<file path="config.mk">
export PLATFORM = asap7
export DESIGN_NAME = layer_dispatch
export DESIGN_NICKNAME = d
export VERILOG_FILES = /design/src/rtl/layer_pkg.sv /design/src/rtl/dispatch_cnt.sv /design/src/rtl/layer_dispatch.sv
export SDC_FILE = /design/constraint.sdc
export NUM_CORES = 1
export LEC_CHECK = 0
export BUFFER_PORTS_ARGS = -buffer_cell BUFx2_ASAP7_75t_R
export CAP_MARGIN = 20
export CORE_UTILIZATION = 30
export CORNER = WC
export DETAILED_ROUTE_END_ITERATION = 16
export PLACE_DENSITY_LB_ADDON = 0.1
export SETUP_SLACK_MARGIN = 20.0
export SLEW_MARGIN = 40
export SYNTH_ARGS = -nofsm -noshare
export SYNTH_HDL_FRONTEND = slang
export SYNTH_SLANG_ARGS = --single-unit
</file>
<file path="constraint.sdc">
# times in ps, capacitances in fF
create_clock -name clk_in -period 535 [get_ports clk_in]
set_input_delay 26.75 -clock clk_in [delete_from_list [all_inputs] [get_ports clk_in]]
set_output_delay 26.75 -clock clk_in [all_outputs]
set_load 2 [all_outputs]
</file>
<file path="src/rtl/layer_pkg.sv">
`default_nettype none
// ============================================================================
// Module      : layer_pkg
// Description : Shared types, constants and helpers for the layer write
//               scheduler (layer_dispatch and its dispatch_cnt counter).
//               Contents:
//                 dispatch_state_t - scheduler state encoding
//                 LAYER_ADDR_W     - RAM word address width (LED index)
//                 lane_onehot()    - byte index -> one-hot byte lane
// Revision    : 1.0 - initial release
// ============================================================================
package layer_pkg;

   typedef enum logic [1:0] {
      IDLE = 2'd0,
      RECV = 2'd1,
      DONE = 2'd2
   } dispatch_state_t;

   localparam int LAYER_ADDR_W = 6;

   // The first byte of an LED lands in the highest used lane, so the lane
   // index counts down from bytes_per_led-1 as byte_idx counts up.
   function automatic logic [3:0] lane_onehot(input logic [1:0] byte_idx,
                                              input int         bytes_per_led);
      logic [2:0] sh;
      sh = 3'(bytes_per_led - 1) - {1'b0, byte_idx};
      return 4'b0001 << sh;
   endfunction

endpackage
`default_nettype wire

</file>
<file path="src/rtl/dispatch_cnt.sv">
`default_nettype none
// ============================================================================
// Module      : dispatch_cnt
// Description : Cascaded byte / LED / layer position counter for one frame.
//               Counts are presented already adjusted for clr_in, so a byte
//               arriving together with a clear is seen as position 0/0/0.
// Ports       : clk_in, rst_in      clock, async active-high reset
//               inc_in              a byte is accepted this cycle
//               clr_in              restart the frame position
//               byte_cnt_out        byte within LED   (0..BYTES_PER_LED-1)
//               led_cnt_out         LED within layer  (0..LED_NUM-1)
//               layer_cnt_out       layer             (0..LAYER_NUM-1)
//               last_out            current position is the final frame byte
// Revision    : 1.0 - initial release
// ============================================================================
module dispatch_cnt
   import layer_pkg::*;
#(
   parameter int LAYER_NUM     = 8,
   parameter int LED_NUM       = 64,
   parameter int BYTES_PER_LED = 3
) (
   input  logic                    clk_in,
   input  logic                    rst_in,
   input  logic                    inc_in,
   input  logic                    clr_in,
   output logic [1:0]              byte_cnt_out,
   output logic [LAYER_ADDR_W-1:0] led_cnt_out,
   output logic [3:0]              layer_cnt_out,
   output logic                    last_out
);

   localparam logic [1:0]              BYTE_MAX  = 2'(BYTES_PER_LED - 1);
   localparam logic [LAYER_ADDR_W-1:0] LED_MAX   = LAYER_ADDR_W'(LED_NUM - 1);
   localparam logic [3:0]              LAYER_MAX = 4'(LAYER_NUM - 1);

   logic [1:0]              byte_q,  byte_d;
   logic [LAYER_ADDR_W-1:0] led_q,   led_d;
   logic [3:0]              layer_q, layer_d;
   logic                    byte_last, led_last, layer_last;

   always_comb begin
      byte_cnt_out  = clr_in ? 2'd0 : byte_q;
      led_cnt_out   = clr_in ? '0   : led_q;
      layer_cnt_out = clr_in ? 4'd0 : layer_q;

      byte_last  = (byte_cnt_out  == BYTE_MAX);
      led_last   = (led_cnt_out   == LED_MAX);
      layer_last = (layer_cnt_out == LAYER_MAX);
      last_out   = byte_last && led_last && layer_last;

      byte_d  = byte_cnt_out;
      led_d   = led_cnt_out;
      layer_d = layer_cnt_out;

      if (inc_in) begin
         if (byte_last) begin
            byte_d = 2'd0;
            if (led_last) begin
               led_d = '0;
               // Only reachable on the final byte; returning to 0 leaves the
               // counter parked at the start of the next frame.
               layer_d = layer_last ? 4'd0 : layer_cnt_out + 4'd1;
            end else begin
               led_d = led_cnt_out + 1'b1;
            end
         end else begin
            byte_d = byte_cnt_out + 2'd1;
         end
      end
   end

   always_ff @(posedge clk_in or posedge rst_in) begin
      if (rst_in) begin
         byte_q  <= 2'd0;
         led_q   <= '0;
         layer_q <= 4'd0;
      end else begin
         byte_q  <= byte_d;
         led_q   <= led_d;
         layer_q <= layer_d;
      end
   end

endmodule
`default_nettype wire

</file>
<file path="src/rtl/layer_dispatch.sv">
`default_nettype none
// ============================================================================
// Module      : layer_dispatch
// Description : Frame-level write scheduler. Demultiplexes a pixel byte
//               stream (byte-fastest, then LED, then layer) into registered
//               per-layer RAM write strobes and pulses wr_done to every
//               layer once the full frame has been written.
// Ports       : clk_in, rst_in      clock, async active-high reset
//               frame_start_in      start (or restart) of a frame
//               data_vld_in/data_in pixel byte stream
//               wr_en_out           one-hot layer write strobe
//               wr_addr_out         word address (LED index)
//               wr_data_out         byte to write
//               wr_byte_en_out      one-hot byte lane
//               wr_done_out         frame-complete pulse to all layers
//               busy_out            receiving a frame
//               drop_out            sticky: byte seen while not receiving
// Revision    : 1.0 - initial release
// ============================================================================
module layer_dispatch
   import layer_pkg::*;
#(
   parameter int LAYER_NUM     = 8,
   parameter int LED_NUM       = 64,
   parameter int BYTES_PER_LED = 3
) (
   input  logic                    clk_in,
   input  logic                    rst_in,
   input  logic                    frame_start_in,
   input  logic                    data_vld_in,
   input  logic [7:0]              data_in,
   output logic [LAYER_NUM-1:0]    wr_en_out,
   output logic [LAYER_ADDR_W-1:0] wr_addr_out,
   output logic [7:0]              wr_data_out,
   output logic [3:0]              wr_byte_en_out,
   output logic [LAYER_NUM-1:0]    wr_done_out,
   output logic                    busy_out,
   output logic                    drop_out
);

   dispatch_state_t state_q, state_d;

   logic [1:0]              byte_cnt;
   logic [LAYER_ADDR_W-1:0] led_cnt;
   logic [3:0]              layer_cnt;
   logic                    last_byte;
   logic                    accept;

   logic [LAYER_NUM-1:0]    wr_en_q,      wr_en_d;
   logic [LAYER_ADDR_W-1:0] wr_addr_q,    wr_addr_d;
   logic [7:0]              wr_data_q,    wr_data_d;
   logic [3:0]              wr_byte_en_q, wr_byte_en_d;
   logic [LAYER_NUM-1:0]    wr_done_q,    wr_done_d;
   logic                    busy_q,       busy_d;
   logic                    drop_q,       drop_d;

   // A frame start opens the frame in the same cycle, so a byte that comes
   // with it is taken as the first byte of the new frame in any state.
   assign accept = data_vld_in && ((state_q == RECV) || frame_start_in);

   dispatch_cnt #(
      .LAYER_NUM     (LAYER_NUM),
      .LED_NUM       (LED_NUM),
      .BYTES_PER_LED (BYTES_PER_LED)
   ) u_cnt (
      .clk_in        (clk_in),
      .rst_in        (rst_in),
      .inc_in        (accept),
      .clr_in        (frame_start_in),
      .byte_cnt_out  (byte_cnt),
      .led_cnt_out   (led_cnt),
      .layer_cnt_out (layer_cnt),
      .last_out      (last_byte)
   );

   // Next-state logic.
   always_comb begin
      state_d = state_q;
      case (state_q)
         IDLE:    if (frame_start_in) state_d = RECV;
         RECV:    state_d = RECV;
         DONE:    state_d = frame_start_in ? RECV : IDLE;
         default: state_d = IDLE;
      endcase
      if (accept && last_byte) begin
         state_d = DONE;
      end
   end

   generate
      for (genvar i = 0; i < LAYER_NUM; i++) begin : g_wr_en
         assign wr_en_d[i] = accept && (layer_cnt == 4'(i));
      end
   endgenerate

   // Output register inputs. Address and data hold between strobes; only the
   // enables are forced low when nothing is written.
   always_comb begin
      wr_addr_d    = accept ? led_cnt : wr_addr_q;
      wr_data_d    = accept ? data_in : wr_data_q;
      wr_byte_en_d = accept ? lane_onehot(byte_cnt, BYTES_PER_LED) : 4'd0;
      // DONE is entered together with the final strobe, so deriving the pulse
      // from the current state puts it one cycle after that strobe.
      wr_done_d    = {LAYER_NUM{state_q == DONE}};
      busy_d       = (state_d == RECV);

      drop_d = drop_q;
      if (frame_start_in) begin
         drop_d = 1'b0;
      end else if (data_vld_in && (state_q != RECV)) begin
         drop_d = 1'b1;
      end
   end

   always_ff @(posedge clk_in or posedge rst_in) begin
      if (rst_in) begin
         state_q      <= IDLE;
         wr_en_q      <= '0;
         wr_addr_q    <= '0;
         wr_data_q    <= 8'd0;
         wr_byte_en_q <= 4'd0;
         wr_done_q    <= '0;
         busy_q       <= 1'b0;
         drop_q       <= 1'b0;
      end else begin
         state_q      <= state_d;
         wr_en_q      <= wr_en_d;
         wr_addr_q    <= wr_addr_d;
         wr_data_q    <= wr_data_d;
         wr_byte_en_q <= wr_byte_en_d;
         wr_done_q    <= wr_done_d;
         busy_q       <= busy_d;
         drop_q       <= drop_d;
      end
   end

   assign wr_en_out      = wr_en_q;
   assign wr_addr_out    = wr_addr_q;
   assign wr_data_out    = wr_data_q;
   assign wr_byte_en_out = wr_byte_en_q;
   assign wr_done_out    = wr_done_q;
   assign busy_out       = busy_q;
   assign drop_out       = drop_q;

endmodule
`default_nettype wire

</file>
# Yosys cells after proc, flatten, opt, wreduce, memory -nomap -nowiden
# Cells that the tools add are included.
[classes]
addsub = 4
n_eq_ne = 13
shift = 1
n_mux = 19
reduce_logical = 17
[op_table]
columns = ["cell", "n"]
rows = [
  ["two-way mux 4 bit", 6],
  ["two-way mux 6 bit", 4],
  ["== test 4 x 3 -> 1 bit (second input constant)", 4],
  ["logical AND 1 bit", 13],
  ["two-way mux 2 bit", 5],
  ["== test 4 x 2 -> 1 bit (second input constant)", 2],
  ["adder 6 x 1 -> 6 bit (second input constant)", 1],
  ["== test 6 bit (second input constant)", 1],
  ["case mux 2 bit (3 select lines)", 1],
  ["adder 4 x 1 -> 4 bit (second input constant)", 1],
  ["== test 2 x 1 -> 1 bit (second input constant)", 2],
  ["== test 2 bit (second input constant)", 2],
  ["== test 4 x 1 -> 1 bit (second input constant)", 1],
  ["zero test 4 bit", 1],
  ["left shift 1 x 3 -> 4 bit (first input constant)", 1],
  ["two-way mux 1 bit", 3],
  ["subtractor 2 x 2 -> 3 bit (first input constant)", 1],
  ["adder 2 x 1 -> 2 bit (second input constant)", 1],
  ["zero test 2 bit", 1],
  ["!= test 2 x 1 -> 1 bit (second input constant)", 1],
  ["nonzero test 2 bit", 1],
  ["logical OR 1 bit", 1],
]
[word_totals]
reg_bits = 43
input_bits = 12
out_inout_bits = 36

# Longest topological paths before layout
[logic_depth]
ltp_word = 7
depth_mapped = 6
ltp_nobuf = 4

# Cells and area by module
# A second synthesis with hierarchy kept.
[hier_totals]
cells_unflattened = 239
hier_area_um2 = 33.767
[by_module_without_submodules]
columns = ["module", "n_inst", "cells_per_inst", "area_each_um2"]
rows = [
  ["layer_dispatch", 1, 168, 23.751],
  ["dispatch_cnt", 1, 71, 10.016],
]

# Worst setup path after synthesis
# OpenSTA, ideal clock, no wires.
[synth_timing]
path_type = "reg2reg"
from = "register u_cnt.led_q[4]"
to = "register u_cnt.layer_q[3]"
setup_time_ps = 10.6
t_arrival_ps = 379.6
required_ps = 524.4
path_slack_ps = 144.8
stages_incl_launch_ff = 6
n_path_buf = 1
cell_sequence = "DFFASRHQNx1 > OR5x1 > OR2x2 > OR4x1 > OA211x2 > BUFx6f"
[synth_via]
elab_chain_len = 5
[synth_lines]
columns = ["element", "line_no", "source"]
rows = [
  ["start, declared", "dispatch_cnt.sv:38", "logic [LAYER_ADDR_W-1:0] led_q, led_d;"],
  ["start signal, assigned", "dispatch_cnt.sv:80", "led_q <= led_d;"],
  ["two-way mux 6 bit", "dispatch_cnt.sv:44", "led_cnt_out = clr_in ? '0 : led_q;"],
  ["== test 6 bit", "dispatch_cnt.sv:48", "led_last = (led_cnt_out == LED_MAX);"],
  ["two-way mux 4 bit", "dispatch_cnt.sv:59", "if (led_last) begin"],
  ["two-way mux 4 bit", "dispatch_cnt.sv:57", "if (byte_last) begin"],
  ["two-way mux 4 bit", "dispatch_cnt.sv:56", "if (inc_in) begin"],
  ["net u_cnt.layer_d[3]", "dispatch_cnt.sv:39", "logic [3:0] layer_q, layer_d;"],
  ["end signal, assigned", "dispatch_cnt.sv:81", "layer_q <= layer_d;"],
  ["end, declared", "dispatch_cnt.sv:39", ""],
]
# The timed path passes the listed nets, and every way through them passes these cells.
# A chain may end at the register's enable or synchronous reset.

==> impl_metrics.sql <==
INSERT INTO impl_metrics (metric_group, metric, value, unit) VALUES
('clock_tree', 'tritoncts', 'done', ''),
('global_route', 'vias_in_the_first_global_route', '1914', ''),
('critical_path', 'r2r_setup_slack', '97', 'ps'),
('global_route', 'grt_first_pass_wirelength', '904', 'µm'),
('sta', 'max_slew.worst_pin.slew', '157.5', 'ps'),
('detailed_routing', 'wl_m4', '38', 'µm'),
('clock_tree', 'cts_max_level', '2', ''),
('critical_path', 'cp.arrival', '494', 'ps'),
('sta', 'final_hold_viol_count', '0', ''),
('sta', 'fin_worst_skew', '10.28', 'ps'),
('global_route', 'overflow', '0', ''),
('layout', 'final_cell_area', '37.38', 'µm²'),
('sta', 'achievable-frequency', '2281', 'MHz'),
('global_route', 'pin_count_of_the_biggest_net_entering_global_routing', '36', ''),
('power_and_ir_drop', 'power-per-cell-area', '3035', 'nW/µm²'),
('global_route', 'grtUsageTotal', '5.106', '%'),
('clock_tree', 'numCtsBuffers', '5', ''),
('place', 'routabilityCongestion', '0.5123', ''),
('critical_path', 'timing_worst_setup_path_type', 'flip-flop to flip-flop', ''),
('floorplanning', 'fp.dieW', '11.85', 'µm'),
('logic_synthesis', 'synth_area_leader_cell', 'DFFASRHQNx1', ''),
('layout', 'post_route_cells_drive_above_1_share', '36.63', '%'),
('detailed_routing', 'routed_wire_length_per_instance', '1.499', 'µm'),
('power_and_ir_drop', 'vdd.ir_drop.worst', '887.0', 'µV'),
('floorplanning', 'floorplan.initialDensity', '30.49', '%'),
('detailed_routing', 'drt_first_pass_iters', '3', ''),
('detailed_routing', 'm2_length', '234', 'µm'),
('logic_synthesis', 'combined_area_of_all_synthesized_cells', '29.13', 'µm²'),
('logic_synthesis', 'netlist_top_cells_count', 'DFFASRHQNx1, INVx1, AO21x1', ''),
('floorplanning', 'die_y', '11.85', 'µm'),
('detailed_routing', 'totalWireLength', '562', 'µm'),
('power_and_ir_drop', 'share_clk_of_total_power', '38.9', '%'),
('sta', 'finalCriticalPeriod', '438.5', 'ps'),
('layout', 'area_growth_syn_to_layout', '28.33', '%'),
('logic_synthesis', 'synth-async-reset-ratio', '100.0', '%'),
('clock_tree', 'path_clk_slew', '66', 'ps'),
('floorplanning', 'core', '95.53', 'µm²'),
('place', 'detailed_placer_s_ending_hpwl', '401.7', 'µm'),
('clock_tree', 'clock-sinks', '41', ''),
('clock_tree', 'cts.path.max_buffers', '2', ''),
('clock_tree', 'clk_root_buffer_cell', 'BUFx2', ''),
('logic_synthesis', 'post_synth_num_cell_types', '23', ''),
('sta', 'final_max_slew_viol_count', '0', ''),
('sta', 'grt_setup_unrepaired', 'no', ''),
('sta', 'final_setup_vio_count', '0', ''),
('logic_synthesis', 'synth.area.top_cells', 'DFFASRHQNx1, AO21x1, INVx1, OA21x2, BUFx2', ''),
('logic_synthesis', 'synth_cells', '205', ''),
('place', 'detailed_place.area', '34.98', 'µm²'),
('detailed_routing', 'm3_wirelength', '254', 'µm'),
('clock_tree', 'clk_latency', '83', 'ps'),
('detailed_routing', 'via_count', '2051', ''),
('detailed_routing', 'drt-initial-drc-count', '37', ''),
('place', 'placement.setup.worst_slack', '108.1', 'ps'),
('floorplanning', 'floorplan.die_area', '140.5', 'µm²'),
('sta', 'tns', '0', 'ps'),
('power_and_ir_drop', 'combinationalPowerShare', '17.0', '%'),
('power_and_ir_drop', 'cellLeakagePower', '363.6', 'nW'),
('critical_path', 'cp_max_fo', '13', ''),
('status', 'status', 'finished, final reports clean', ''),
('floorplanning', 'num_rows', '36', ''),
('critical_path', 'critical_path_required', '591', 'ps'),
('power_and_ir_drop', 'power_switching', '0.00003631', 'W'),
('logic_synthesis', 'seq_area_frac_synth', '53.35', '%'),
('flow_run', 'max_cap_violations', '0', ''),
('layout', 'post_layout_utilization_of_the_core', '39.13', '%'),
('floorplanning', 'io-pin-count', '48', ''),
('logic_synthesis', 'synth.most_common_cell', 'DFFASRHQNx1', ''),
('detailed_routing', 'antenna_left', '0', ''),
('layout', 'diodes', '0', ''),
('clock_tree', 'postCtsSetupRepairBufs', '0', ''),
('logic_synthesis', 'dominantRegCellSynth', 'DFFASRHQNx1', '');
stage by stage:
step,instances,total power [W],hold slack (ps)
after floorplan,245,0.00006468,41.60
after global placement,346,0.00006889,67.33
after detailed placement,346,0.00006896,67.55
after CTS,373,0.0001143,13.62
after global routing,375,0.0001180,10.64
final,375,0.0001135,14.83
flip-flops by register name, indices dropped and copies added, names as in the netlist:
| register | cells |
|---|---|
| state_q | 1 |
| wr_data_out | 8 |
| u_cnt.led_q | 6 |
| u_cnt.byte_q | 2 |
| wr_done_out | 1 |
| wr_byte_en_out | 3 |
| drop_out | 1 |
| busy_out | 1 |
| wr_en_out | 8 |
| u_cnt.layer_q | 4 |
| wr_addr_out | 6 |
worst paths after layout:
| check | end | startpoint | cells after the start |
|---|---|---|---|
| min in group asynchronous | wr_data_out[3]$_DFFE_PP0P_ | rst_in | 4 |
| worst min register to register | wr_addr_out[2]$_DFFE_PP0P_ | wr_addr_out[2]$_DFFE_PP0P_ | 1 |
| worst max register to register | wr_addr_out[2]$_DFFE_PP0P_ | busy_out$_DFF_PP0_ | 6 |
| worst max-delay path | wr_addr_out[2]$_DFFE_PP0P_ | busy_out$_DFF_PP0_ | 6 |
| max in group asynchronous | busy_out$_DFF_PP0_ | rst_in | 5 |
| worst min-delay path | wr_data_out[3]$_DFFE_PP0P_ | data_vld_in | 3 |
logic make-up (layout without fill, tap and decap cells):
group | Yosys count | in the layout | synth area share (%)
flip-flops | 41 | 41 | 53.35
other | 2 | 42 | 0.3003
AND/OR/NAND/NOR | 55 | 55 | 18.17
AO/OA/AOI/OAI | 45 | 45 | 15.17
buffers and inverters | 59 | 117 | 11.36
XOR/XNOR | 3 | 3 | 1.652
power groups by stage:
stage | sequential (W) | combinational, W | clock, W
5_1_grt | 0.0000501 | 0.0000207 | 0.0000471
3_3_place_gp | 0.0000515 | 0.0000174 | 0
2_1_floorplan | 0.0000512 | 0.0000135 | 0
3_5_place_dp | 0.0000515 | 0.0000175 | 0
4_1_cts | 0.0000500 | 0.0000193 | 0.0000451
6_report | 0.0000500 | 0.0000193 | 0.0000442
repair_timing:
item | 4_1_cts | 5_1_grt
hold endpoints to repair | 43 | 0
hold buffers | 19 | 0
gates resized for setup | 0 | 0
placed cells by master, fill, tap and decap left out, drive strengths merged:
master      n
OR2         2
DFFASRHQN  41
AND4        7
AOI211      1
OR4         7
INV        40
AND5        5
AOI21       3
AND3        7
BUF        77
NOR3        1
TIEHI      41
OR3         2
AND2        9
XNOR2       3
NAND2       3
AO21       23
OR5         2
OA211       3
TIELO       1
OA21       15
NOR2       10
critical path, cell delays in order (launching register included):
cell and delay (ps):
DFFASRHQNx1 110, INVx1 46, AO21x1 94, NAND2x1 52, BUFx3 51, BUFx3 38, AOI21x1 19
layer usage:
| metal | up-vias | track usage (%) | share of wire, % |
|---|---|---|---|
| M7 | - | 0 | 0 |
| M6 | 0 | 0 | 0 |
| M5 | 0 | 2.018 | 6.0 |
| M4 | 40 | 1.948 | 6.8 |
| M3 | 86 | 9.271 | 45 |
| M2 | 1112 | 12.07 | 42 |
| M1 | 813 | - | - |
cell type report:
type,instances,area [µm²]
Tap cell,72,2.100
Clock inverter,1,0.1021
Inverter,39,1.735
Tie cell,42,1.837
Sequential cell,41,15.54
Multi-Input combinational cell,103,10.19
Fill cell,526,58.15
Timing Repair Buffer,70,5.132
Clock buffer,7,0.7436
Note: power is estimated with default switching activity, not from simulation.
